<file path="config.mk">
export PLATFORM = ihp-sg13g2
export DESIGN_NAME = full_sub_bist
export DESIGN_NICKNAME = d
export VERILOG_FILES = /design/src/rtl/full_sub_bist.sv
export SDC_FILE = /design/constraint.sdc
export NUM_CORES = 1
export LEC_CHECK = 0
export BUFFER_PORTS_ARGS = -buffer_cell sg13g2_buf_4
export CAP_MARGIN = 20
export CORE_ASPECT_RATIO = 2
export CORE_MARGIN = 24
export CORE_UTILIZATION = 40
export CTS_BUF_LIST = sg13g2_buf_8
export DETAILED_ROUTE_END_ITERATION = 16
export PLACE_DENSITY_LB_ADDON = 0.08
export SLEW_MARGIN = 40
export SYNTH_ARGS = -nofsm -noshare
export SYNTH_HDL_FRONTEND = slang
export SYNTH_SLANG_ARGS = --single-unit
</file>
<file path="constraint.sdc">
create_clock -name clk -period 1.75 [get_ports clk]
set_clock_uncertainty 0.05 [all_clocks]
set_input_delay 0.2625 -clock clk [delete_from_list [all_inputs] [get_ports clk]]
set_output_delay 0.2625 -clock clk [all_outputs]
set_load 0.01 [all_outputs]
</file>
<file path="src/rtl/full_sub_bist.sv">
// full_sub_bist -- built-in self-test engine for a combinational full subtractor.
//
// Sweeps all eight {a,b,c} vectors into the subtractor, holds each for
// SETTLE_CYCLES cycles, and then samples {diff,bout} back. The sampled pair is
// compared with the golden subtraction. Mismatches are counted, saturating at
// 255, and the first failing vector is recorded. The full sweep is repeated
// PASSES times.
//
// Ports:
//   clk, rst_n          clock, asynchronous active-low reset
//   start               run request (accepted in IDLE or DONE)
//   dut_a/dut_b/dut_c   registered stimulus to the subtractor
//   dut_diff/dut_bout   subtractor response
//   busy                run in progress
//   done                run complete, held until the next accepted start
//   pass                with done: no mismatches this run
//   err_count           mismatching vector count, saturating at 255
//   fail_valid          at least one mismatch seen this run
//   fail_vec            {a,b,c} of the first mismatching vector
//   fail_obs            {diff,bout} observed at the first mismatch
module full_sub_bist #(
   parameter int SETTLE_CYCLES = 2,
   parameter int PASSES        = 1
) (
   input  logic       clk,
   input  logic       rst_n,
   input  logic       start,
   output logic       dut_a,
   output logic       dut_b,
   output logic       dut_c,
   input  logic       dut_diff,
   input  logic       dut_bout,
   output logic       busy,
   output logic       done,
   output logic       pass,
   output logic [7:0] err_count,
   output logic       fail_valid,
   output logic [2:0] fail_vec,
   output logic [1:0] fail_obs
);

   typedef enum logic [1:0] {
      IDLE  = 2'd0,
      DRIVE = 2'd1,
      CHECK = 2'd2,
      DONE  = 2'd3
   } state_t;

   localparam logic [15:0] SETTLE_LAST = 16'(SETTLE_CYCLES - 1);
   localparam logic [7:0]  PASS_LAST   = 8'(PASSES - 1);

   state_t      state;
   logic [2:0]  vec;
   logic [7:0]  pass_cnt;
   logic [15:0] settle_cnt;
   logic [1:0]  obs;
   logic        mismatch;

   // Golden full-subtractor result, packed as {diff,bout}.
   function automatic logic [1:0] golden(input logic [2:0] v);
      logic a, b, c;
      a = v[2];
      b = v[1];
      c = v[0];
      golden = {a ^ b ^ c, (~a & b) | (~a & c) | (b & c)};
   endfunction

   // Saturating increment for the error counter.
   function automatic logic [7:0] sat_inc(input logic [7:0] x);
      sat_inc = (x == 8'hFF) ? x : x + 8'd1;
   endfunction

   // The stimulus is the vector register itself. In DONE it rests at 111.
   assign dut_a = vec[2];
   assign dut_b = vec[1];
   assign dut_c = vec[0];

   assign obs      = {dut_diff, dut_bout};
   assign mismatch = (obs != golden(vec));

   always_ff @(posedge clk or negedge rst_n) begin
      if (!rst_n) begin
         state      <= IDLE;
         vec        <= 3'd0;
         pass_cnt   <= 8'd0;
         settle_cnt <= 16'd0;
         busy       <= 1'b0;
         done       <= 1'b0;
         pass       <= 1'b0;
         err_count  <= 8'd0;
         fail_valid <= 1'b0;
         fail_vec   <= 3'd0;
         fail_obs   <= 2'd0;
      end else begin
         case (state)
            IDLE, DONE: begin
               if (start) begin
                  state      <= DRIVE;
                  vec        <= 3'd0;
                  pass_cnt   <= 8'd0;
                  settle_cnt <= 16'd0;
                  busy       <= 1'b1;
                  done       <= 1'b0;
                  pass       <= 1'b0;
                  err_count  <= 8'd0;
                  fail_valid <= 1'b0;
                  fail_vec   <= 3'd0;
                  fail_obs   <= 2'd0;
               end
            end

            // Hold the vector for SETTLE_CYCLES cycles before sampling.
            DRIVE: begin
               if (settle_cnt == SETTLE_LAST) begin
                  settle_cnt <= 16'd0;
                  state      <= CHECK;
               end else begin
                  settle_cnt <= settle_cnt + 16'd1;
               end
            end

            // Sample on this closing edge. The next vector is driven from the same edge.
            CHECK: begin
               if (mismatch) begin
                  err_count <= sat_inc(err_count);
                  if (!fail_valid) begin
                     fail_valid <= 1'b1;
                     fail_vec   <= vec;
                     fail_obs   <= obs;
                  end
               end
               if (vec == 3'd7 && pass_cnt == PASS_LAST) begin
                  state <= DONE;
                  busy  <= 1'b0;
                  done  <= 1'b1;
                  // The last sample's verdict is not in err_count yet.
                  pass  <= (err_count == 8'd0) && !mismatch;
               end else begin
                  if (vec == 3'd7) pass_cnt <= pass_cnt + 8'd1;
                  vec   <= vec + 3'd1;
                  state <= DRIVE;
               end
            end

            default: state <= IDLE;
         endcase
      end
   end

endmodule
</file>
==> impl_metrics.sql, run 1 <==
INSERT INTO impl_metrics (metric_group, metric, value, unit) VALUES
('logic_synthesis', 'synth.avg_cell_area', '16.6', 'µm²'),
('power', 'total_chip_power', '0.00321', 'W'),
('power', 'clockPowerShare', '0.201', ''),
('floorplan', 'nWellTaps', '0', ''),
('timing', 'rsz0062_at_grt', 'false', ''),
('routing', 'viasPerCell', '6.37', ''),
('logic_synthesis', 'synth.lib_cells_used.distinct', '33', ''),
('floorplan', 'die_w', '123', 'µm'),
('logic_synthesis', 'synthesized_net_count', '275', ''),
('finish', 'most_common_cell_after_layout_fill_and_taps_aside', 'dfrbpq_1', ''),
('power', 'peakVddDrop', '4.43', 'mV'),
('power', 'p_sw', '0.000865', 'W'),
('finish', 'post_route_cells_drive_above_1_share', '0.134', ''),
('logic_synthesis', 'netlist_area', '4490', 'µm²'),
('timing', 'final.min_clock_period', '1.49', 'ns'),
('timing', 'setup_slack', '0.260', 'ns'),
('clocking', 'cts_inserted_buffers', '9', ''),
('finish', 'layout.cells.most_common_list', 'dfrbpq_1, o21ai_1, nor2_1', ''),
('run_status', 'run_status', 'finished clean', ''),
('timing', 'min_period_over_period', '0.851', ''),
('logic_synthesis', 'yosysWarnings', '1', ''),
('global_routing', 'grt_overflow', '0', ''),
('setup_path', 'critical_path.max_fanout', '7', ''),
('routing', 'metal4_wirelength', '225', 'µm'),
('routing', 'drtIter0Drc', '91', ''),
('power', 'power_frac_seq', '0.526', ''),
('power', 'cell_internal_power_dissipation', '0.00234', 'W'),
('placed_design', 'port_buffers', '24', ''),
('clocking', 'clk_latency', '0.17', 'ns'),
('flow_run', 'drv.max_cap_violation_count', '0', ''),
('setup_path', 'slowest_delay', '0.30', 'ns'),
('clocking', 'cts_sinks', '46', ''),
('routing', 'drt-metal2-wl', '4920', 'µm'),
('floorplan', 'floorplan.initialDensity', '0.418', ''),
('setup_path', 'setup.worst_path.end_class', 'flop', ''),
('timing', 'fmax', '671', 'MHz'),
('floorplan', 'num_io_pins', '25', ''),
('setup_path', 'cpMaxStageDelayCell', 'nor4_1', ''),
('placed_design', 'setup_slack_after_placement', '0.228', 'ns'),
('setup_path', 'setup.worst_path.class', 'reg -> reg', ''),
('timing', 'tightestPinTransition', '0.283', 'ns'),
('timing', 'maxSlewHeadroom', '0.887', ''),
('timing', 'fin_setup_tns', '0', 'ns'),
('clocking', 'tritoncts', 'built', ''),
('power', 'pwr_per_cell_area', '622', 'nW/µm²'),
('power', 'part_of_the_total_power_dissipated_in_combinational_logic', '0.272', ''),
('clocking', 'quantity_of_gates_resized_following_cts', '0', ''),
('routing', 'detail-route-antenna-nets', '0', ''),
('clocking', 'cts_root_buf', 'buf_8', ''),
('routing', 'vias', '2037', ''),
('global_routing', 'largest_net_degree_at_the_start_of_global_routing', '9', ''),
('clocking', 'post-cts-setup-buffers', '0', ''),
('routing', 'drt-pass1-iter-count', '4', ''),
('floorplan', 'core_area', '10800', 'µm²'),
('clocking', 'cts_hold_buf', '0', ''),
('finish', 'num_antenna_cells', '0', ''),
('setup_path', 'critPathLaunchType', 'flop', ''),
('clocking', 'clk_transition_reported_paths', '0.03', 'ns'),
('finish', 'layout-area-overhead-vs-synth', '14.8', '%'),
('placed_design', 'routabilityCongestion', '0.477', ''),
('timing', 'fanout_violations', '0', ''),
('global_routing', 'first_pass_grt_wire_length', '13500', 'µm'),
('setup_path', 'crit_chain', 'buf_1 > nor2b_1 > a21oi_1 > nor4_1 > nand3_1 > nor3_1 > a21o_1', ''),
('floorplan', 'die_area', '24300', 'µm²'),
('setup_path', 'cp.arrival', '1.50', 'ns'),
('floorplan', 'rows', '38', ''),
('routing', 'metal3_wirelength', '3140', 'µm'),
('floorplan', 'die_height', '198', 'µm'),
('routing', 'drt_drc_violations_left', '0', ''),
('logic_synthesis', 'synth.ff_latch_count', '46', ''),
('placed_design', 'total_half_perimeter_wirelength_after_legalization_and_detailed_placement', '6420', 'µm');
[registers in the layout (all words and copies together) (netlist names)]
register and count:
fail_obs 2, pass_cnt 8, busy 1, settle_cnt 16, pass 1, fail_vec 3, state 2, fail_valid 1
done 1, err_count 8, vec 3
[area by class of cell]
type                    count  area, µm²
clock buffers               9        212
multi-input cells         206       2090
flip-flops and latches     46       2250
fillers                   641       5600
repair buffers             48        526
clock inverters             2       10.9
inverters                   9       61.7
[through the flow]
step           cells   util  cell area (µm²)
2_1_floorplan    270      -             4490
3_3_place_gp     309  0.459             4930
3_5_place_dp     309  0.459             4930
4_1_cts          320  0.479             5150
5_1_grt          320  0.479             5150
6_report         320  0.479             5150
[synthesized netlist by cell type, drive strengths merged]
cell type | n | area share
dfrbpq | 46 | 0.50
nor2 | 26 | 0.043
o21ai | 26 | 0.053
nand2 | 20 | 0.033
a21oi | 18 | 0.039
nand3 | 18 | 0.036
nor2b | 12 | 0.024
a21o | 10 | 0.028
and2 | 10 | 0.020
buf | 9 | 0.019
inv | 9 | 0.014
mux2 | 9 | 0.036
xor2 | 9 | 0.029
nand2b | 8 | 0.016
nor3 | 8 | 0.016
nor4 | 8 | 0.022
and3 | 5 | 0.014
nand4 | 5 | 0.012
xnor2 | 5 | 0.016
and4 | 4 | 0.013
a221oi | 1 | 0.0032
a22oi | 1 | 0.0024
or2 | 1 | 0.0024
or3 | 1 | 0.0028
or4 | 1 | 0.0032
[worst register-to-register path: cells and delay by family, from the launching register on]
kind	cells	stage delay [ns]
DFF	1	0.22
buffers and inverters	1	0.13
and+or+nand+nor	4	0.72
AOI/OAI and AO/OA	2	0.25
[power by group through the flow]
stage | Sequential (W) | Clock [W] | Combinational (W)
after floorplan | 0.00167 | 0 | 0.000606
after global placement | 0.00170 | 0 | 0.000882
after detailed placement | 0.00170 | 0 | 0.000882
after CTS | 0.00169 | 0.000666 | 0.000885
after global routing | 0.00171 | 0.000708 | 0.000980
final | 0.00169 | 0.000646 | 0.000873
[routing by layer]
metal,share of wire,GRT usage,vias up
Metal5,0,0,-
Metal4,0.027,0,0
Metal3,0.38,0.0653,32
Metal2,0.59,0.147,923
Metal1,-,-,1082
[kinds of logic (layout without fill, tap and decap cells)]
logic type,after synthesis,in the layout,synth area share
flip-flops,46,46,0.502
XOR/XNOR,14,14,0.0453
AND/OR/NAND/NOR,127,127,0.259
AO/OA/AOI/OAI,56,56,0.125
buffers and inverters,18,68,0.0327
multiplexers,9,9,0.0364
[final timing paths]
kind                               start            end  depth (start not counted)
hold / removal                     rst_n     fail_valid                          1
max in group asynchronous          rst_n  settle_cnt[7]                          3
setup reg to reg                state[0]    pass_cnt[7]                          7
min in group clk           settle_cnt[7]  settle_cnt[7]                          1
setup / recovery                state[0]    pass_cnt[7]                          7
hold reg to reg            settle_cnt[7]  settle_cnt[7]                          1
No activity file was read; power rests on OpenSTA's default activity.
==> run 2, diff against run 1 <==
PLACE_DENSITY = 0.7   (was default)
PLACE_DENSITY_LB_ADDON = default   (was 0.08)
==> impl_metrics.sql, run 2 (same netlist as run 1, synthesis figures left out) <==
INSERT INTO impl_metrics (metric_group, metric, value, unit) VALUES
('setup_path', 'cp.arrival', '1.59', 'ns'),
('global_routing', 'grt_antenna_before_repair', '0', ''),
('routing', 'drt-total-wl', '8150', 'µm'),
('finish', 'most_common_cell_after_layout_fill_and_taps_aside', 'dfrbpq_1', ''),
('timing', 'final.min_clock_period', '1.59', 'ns'),
('global_routing', 'first_pass_grt_wire_length', '13100', 'µm'),
('global_routing', 'number_of_global_route_vias_before_repair', '1951', ''),
('global_routing', 'grt_usage', '0.0483', ''),
('finish', 'post_layout_nonfiller_instances', '320', ''),
('timing', 'slew_viol_final', '0', ''),
('global_routing', 'grt_overflow', '0', ''),
('setup_path', 'setup.worst_path.class', 'reg -> reg', ''),
('timing', 'rsz0062_at_grt', 'false', ''),
('timing', 'finalHoldViolCount', '0', ''),
('timing', 'maxSlewHeadroom', '0.845', ''),
('power', 'cellLeakagePower', '375', 'nW'),
('placed_design', 'routabilityCongestion', '0.484', ''),
('placed_design', 'setup_slack_after_placement', '0.204', 'ns'),
('clocking', 'clk_transition_reported_paths', '0.03', 'ns'),
('routing', 'detail-route-antenna-nets', '0', ''),
('finish', 'post_route_cells_drive_above_1_share', '0.134', ''),
('floorplan', 'die_w', '123', 'µm'),
('finish', 'filler_cell_count', '643', ''),
('routing', 'drtIter0Drc', '135', ''),
('clocking', 'cts_hold_buf', '0', ''),
('floorplan', 'core_area', '10800', 'µm²'),
('floorplan', 'nWellTaps', '0', ''),
('placed_design', 'total_half_perimeter_wirelength_after_legalization_and_detailed_placement', '6210', 'µm'),
('routing', 'drt-pass1-iter-count', '4', ''),
('floorplan', 'num_io_pins', '25', ''),
('power', 'pwr_per_cell_area', '622', 'nW/µm²'),
('setup_path', 'critPathLaunchType', 'flop', ''),
('worst_hold_path', 'min_delay_worst_type', 'in -> async', ''),
('timing', 'setup_violations', '0', ''),
('global_routing', 'largest_net_degree_at_the_start_of_global_routing', '9', ''),
('finish', 'layout.cells.most_common_list', 'dfrbpq_1, o21ai_1, nor2_1', ''),
('finish', 'reg.largest.list', 'settle_cnt: 16 flops, err_count: 8 flops, pass_cnt: 8 flops', ''),
('routing', 'wire_per_inst', '25.5', 'µm'),
('finish', 'registers.top_by_ff_count', 'settle_cnt', ''),
('clocking', 'cts_sinks', '46', ''),
('routing', 'drt_drc_violations_left', '0', ''),
('setup_path', 'setup.worst_path.end_class', 'flop', ''),
('clocking', 'clk_latency', '0.17', 'ns'),
('finish', 'multiInputGateArea', '2090', 'µm²'),
('floorplan', 'floorplan.initialDensity', '0.418', ''),
('setup_path', 'critical_path.max_fanout', '7', ''),
('floorplan', 'die_height', '198', 'µm'),
('clocking', 'quantity_of_gates_resized_following_cts', '0', ''),
('finish', 'final-seq-area', '2250', 'µm²'),
('timing', 'tightestPinTransition', '0.388', 'ns'),
('setup_path', 'critical_path_required', '1.76', 'ns'),
('routing', 'vias', '2061', ''),
('timing', 'fmax', '631', 'MHz'),
('timing', 'fin_setup_tns', '0', 'ns'),
('timing', 'fanout_violations', '0', ''),
('clocking', 'clock_tree.buffer_depth', '2', ''),
('clocking', 'cts_inserted_buffers', '9', ''),
('placed_design', 'post-place-cells', '309', ''),
('clocking', 'post-cts-setup-buffers', '0', ''),
('flow_run', 'drv.max_cap_violation_count', '0', ''),
('timing', 'final.hold.worst_slack', '0.254', 'ns'),
('power', 'peakVddDrop', '4.39', 'mV'),
('run_status', 'run_status', 'finished clean', ''),
('timing', 'setup_slack', '0.164', 'ns'),
('finish', 'num_antenna_cells', '0', ''),
('finish', 'max_ffs_per_register', '16', ''),
('routing', 'viasPerCell', '6.44', ''),
('floorplan', 'die_area', '24300', 'µm²'),
('timing', 'min_period_over_period', '0.906', ''),
('clocking', 'htree_levels', '3', ''),
('finish', 'final_net_count', '325', ''),
('clocking', 'cts_root_buf', 'buf_8', ''),
('clocking', 'tritoncts', 'built', ''),
('placed_design', 'port_buffers', '24', ''),
('finish', 'layout-area-overhead-vs-synth', '14.8', '%'),
('finish', 'layout.core_utilization', '0.479', ''),
('floorplan', 'rows', '38', '');
## run 2: cell counts in the layout (fill, tap and decap cells not counted)
Identical to the previous run, type by type.
## run 2: worst paths after layout
kind	to	depth (start not counted)	start	slack (ns)
max in group asynchronous	busy	3	rst_n	0.86
min	pass_cnt[2]	1	rst_n	0.25
max	pass	5	state[1]	0.16
min in group clk	done	2	done	0.26
max reg2reg	pass	5	state[1]	0.16
min reg2reg	done	2	done	0.26
## run 2: routing by layer
metal	global-route usage	vias up	wire length, µm	share of wire
Metal3	0.0598	44	2860	0.35
Metal5	0	-	0	0
Metal1	-	1081	-	-
Metal2	0.144	936	5020	0.62
Metal4	0	0	265	0.033
## run 2: power by group
group / switching [W] / total (W) / internal [W]
sequential: 0.0000936 / 0.00168 / 0.00159
combinational: 0.000509 / 0.000882 / 0.000373
clock: 0.000257 / 0.000639 / 0.000381
total: 0.000860 / 0.00320 / 0.00234
## run 2: through the flow
stage	cell area, µm²	power [W]
after CTS	5150	0.00323
final	5150	0.00320
after global routing	5150	0.00337
after global placement	4930	0.00257
after detailed placement	4930	0.00258
after floorplan	4490	0.00228
## run 2: cell type report
type,count,area share
clock buffer,9,0.0412
inverter,9,0.0120
clock inverter,2,0.00211
timing repair buffer,48,0.102
sequential,46,0.437
multi-input combinational,206,0.405
## run 2: worst max-delay path: stages (launching register included)
cell      delay [ns]
dfrbpq_1        0.25
nand2b_1        0.20
nor4_1          0.39
nand2_1         0.26
a21oi_1         0.14
mux2_1          0.18
==> run 3, diff against run 2 <==
ABC_AREA = 1   (was default)
CORE_MARGIN = default   (was 24)
CORE_UTILIZATION = 46   (was 40)
PLACE_DENSITY = 0.77   (was 0.7)
==> impl_metrics.sql, run 3 <==
INSERT INTO impl_metrics (metric_group, metric, value, unit) VALUES
('placed_design', 'total_half_perimeter_wirelength_after_legalization_and_detailed_placement', '6290', 'µm'),
('timing', 'setup_slack', '0.236', 'ns'),
('power', 'total_chip_power', '0.00207', 'W'),
('placed_design', 'setup_slack_after_placement', '0.277', 'ns'),
('setup_path', 'critical_path.max_fanout', '8', ''),
('logic_synthesis', 'synth_commonest_cells', 'dfrbpq_1, nand2_1, inv_1, a21oi_1, o21ai_1', ''),
('clocking', 'clk_latency', '0.18', 'ns'),
('finish', 'filler_cell_count', '511', ''),
('clocking', 'clk_transition_reported_paths', '0.03', 'ns'),
('logic_synthesis', 'synth.lib_cells_used.distinct', '29', ''),
('routing', 'drt_drc_violations_left', '0', ''),
('logic_synthesis', 'synthMostInstantiatedCell', 'dfrbpq_1', ''),
('finish', 'post_route_cells_drive_above_1_share', '0.193', ''),
('global_routing', 'grt_usage', '0.0684', ''),
('finish', 'max_ffs_per_register', '16', ''),
('logic_synthesis', 'synth.avg_cell_area', '15.4', 'µm²'),
('timing', 'fanout_violations', '0', ''),
('power', 'peakVddDrop', '4.07', 'mV'),
('timing', 'tightestPinTransition', '0.253', 'ns'),
('timing', 'fin_setup_tns', '0', 'ns'),
('power', 'clockPowerShare', '0.312', ''),
('finish', 'registers.top_by_ff_count', 'settle_cnt', ''),
('clocking', 'post-cts-setup-buffers', '0', ''),
('logic_synthesis', 'proportion_of_synthesized_chip_area_in_sequential_cells', '0.532', ''),
('setup_path', 'cp.arrival', '1.52', 'ns'),
('timing', 'finalHoldViolCount', '0', ''),
('logic_synthesis', 'synth.ff_latch_count', '46', ''),
('clocking', 'clock_tree.buffer_depth', '2', ''),
('finish', 'final_net_count', '327', ''),
('timing', 'min_period_over_period', '0.865', ''),
('setup_path', 'path_common_cell', 'inv_2', ''),
('logic_synthesis', 'netlist_area', '4240', 'µm²'),
('setup_path', 'setup.worst_path.end_class', 'flop', ''),
('routing', 'drtIter0Drc', '189', ''),
('floorplan', 'die_area', '17600', 'µm²'),
('power', 'p_sw_frac', '0.144', ''),
('global_routing', 'grt_overflow', '0', ''),
('run_status', 'run_status', 'finished clean', ''),
('global_routing', 'number_of_global_route_vias_before_repair', '1869', ''),
('setup_path', 'slowest_delay', '0.20', 'ns'),
('logic_synthesis', 'synth_area_leaders', 'dfrbpq_1, nand2_1, a21oi_1', ''),
('routing', 'detail-route-antenna-nets', '0', ''),
('timing', 'slew_viol_final', '0', ''),
('power', 'cell_internal_power_dissipation', '0.00177', 'W'),
('finish', 'multiInputGateArea', '1700', 'µm²'),
('routing', 'viasPerCell', '6.29', ''),
('logic_synthesis', 'yosys.area.top_type_share', '0.532', ''),
('finish', 'most_common_cell_after_layout_fill_and_taps_aside', 'dfrbpq_1', ''),
('global_routing', 'grt_antenna_before_repair', '0', ''),
('finish', 'layout.cells.most_common_list', 'dfrbpq_1, nand2_1, inv_1', ''),
('finish', 'layout.core_utilization', '0.548', ''),
('timing', 'final.min_clock_period', '1.51', 'ns'),
('finish', 'final-seq-area', '2250', 'µm²'),
('routing', 'drt-pass1-iter-count', '4', ''),
('floorplan', 'num_io_pins', '25', ''),
('power', 'cellLeakagePower', '275', 'nW'),
('timing', 'setup_violations', '0', ''),
('setup_path', 'setup.worst_path.class', 'reg -> reg', ''),
('floorplan', 'rows', '35', ''),
('timing', 'fmax', '661', 'MHz'),
('clocking', 'quantity_of_gates_resized_following_cts', '0', ''),
('setup_path', 'critPathLaunchType', 'flop', ''),
('global_routing', 'first_pass_grt_wire_length', '12600', 'µm'),
('finish', 'layout-area-overhead-vs-synth', '15.0', '%'),
('setup_path', 'critical_path_required', '1.75', 'ns'),
('floorplan', 'core_area', '8890', 'µm²'),
('clocking', 'cts_root_buf', 'buf_8', ''),
('routing', 'drt-total-wl', '7960', 'µm'),
('logic_synthesis', 'postSynth.topFlopCell', 'dfrbpq_1', ''),
('placed_design', 'routabilityCongestion', '0.450', ''),
('logic_synthesis', 'synth_top_area_cell', 'dfrbpq_1', ''),
('power', 'part_of_the_total_power_dissipated_in_combinational_logic', '0.023', ''),
('setup_path', 'crit_chain', 'inv_2 > nor2_2 > inv_2 > nand3_1 > nand2_1 > inv_1 > nand2_2 > inv_2 > nand2_2 > inv_2 > buf_1 > a21oi_1 > a21oi_1', ''),
('power', 'pwr_per_cell_area', '425', 'nW/µm²'),
('routing', 'vias', '2026', ''),
('clocking', 'tritoncts', 'built', ''),
('logic_synthesis', 'synthesized_net_count', '281', ''),
('timing', 'rsz0062_at_grt', 'false', ''),
('timing', 'final.hold.worst_slack', '0.241', 'ns'),
('clocking', 'cts_hold_buf', '0', ''),
('placed_design', 'port_buffers', '24', ''),
('timing', 'maxSlewHeadroom', '0.899', ''),
('logic_synthesis', 'netlist_instances', '276', ''),
('clocking', 'htree_levels', '3', ''),
('routing', 'wire_per_inst', '24.7', 'µm'),
('global_routing', 'largest_net_degree_at_the_start_of_global_routing', '9', ''),
('setup_path', 'cpMaxStageDelayCell', 'dfrbpq_1', ''),
('floorplan', 'nWellTaps', '0', ''),
('logic_synthesis', 'yosysWarnings', '1', ''),
('finish', 'reg.largest.list', 'settle_cnt: 16 flops, err_count: 8 flops, pass_cnt: 8 flops', ''),
('clocking', 'cts_inserted_buffers', '9', ''),
('finish', 'num_antenna_cells', '0', ''),
('worst_hold_path', 'min_delay_worst_type', 'in -> reg', ''),
('power', 'power_frac_seq', '0.665', ''),
('floorplan', 'floorplan.initialDensity', '0.477', ''),
('floorplan', 'die_w', '103', 'µm'),
('flow_run', 'drv.max_cap_violation_count', '0', ''),
('clocking', 'cts_sinks', '46', ''),
('power', 'p_sw', '0.000298', 'W'),
('floorplan', 'die_height', '171', 'µm');
[run 3: changes by cell type after synthesis, sizes merged, moves of 4 or more]
cell    before  now
buf          9    2
inv          9   42
and2        10    2
a21o        10    2
nor2b       12    2
nand2       20   47
and4         4    0
mux2         9    0
nand2b       8    3
xor2         9    2
nor2        26   30
and3         5    1
a21oi       18   31
[run 3: routing by layer]
layer,up-vias,GRT usage,wire (µm)
Metal5,-,0,0
Metal4,0,0,299
Metal3,57,0.0693,2380
Metal2,930,0.228,5270
Metal1,1039,-,-
[run 3: final cells by class]
type,instances,share of cell area
inverters,42,0.0517
repair buffers,37,0.0908
multi-input cells,186,0.349
clock inverters,2,0.00223
clock buffers,9,0.0436
flip-flops and latches,46,0.462
[run 3: critical path, delay by kind of cell (launching register included)]
family | cells | cell delay (ns)
AOI/OAI and AO/OA | 2 | 0.16
buffers and inverters | 6 | 0.50
DFF | 1 | 0.20
and+or+nand+nor | 5 | 0.48
[run 3: cell families after synthesis]
group                  Yosys count  synth area share
AO/OA/AOI/OAI                   59             0.133
flip-flops                      46             0.532
XOR/XNOR                         6            0.0205
buffers and inverters           44            0.0668
AND/OR/NAND/NOR                121             0.248
[run 3: power groups by stage]
stage / Combinational (W) / Clock [W] / Sequential, W
finish: 0.0000474 / 0.000647 / 0.00138
global placement: 0.0000466 / 0 / 0.00139
detailed placement: 0.0000473 / 0 / 0.00139
CTS: 0.0000477 / 0.000655 / 0.00138
floorplan: 0.00000886 / 0 / 0.00139
global route: 0.0000517 / 0.000694 / 0.00138
[run 3: worst paths after layout]
kind | endpoint | depth (start not counted) | start | slack [ns]
max | pass_cnt[0] | 13 | state[1] | 0.24
min | fail_obs[1] | 3 | dut_diff | 0.24
max reg2reg | pass_cnt[0] | 13 | state[1] | 0.24
min reg2reg | fail_obs[0] | 2 | fail_obs[0] | 0.25
max in group asynchronous | busy | 3 | rst_n | 0.95
min in group asynchronous | pass_cnt[2] | 1 | rst_n | 0.25
[run 3: metrics by stage]
stage,instance area (µm²),cells
2_1_floorplan,4240,276
3_3_place_gp,4650,311
3_5_place_dp,4650,311
4_1_cts,4870,322
5_1_grt,4870,322
6_report,4870,322
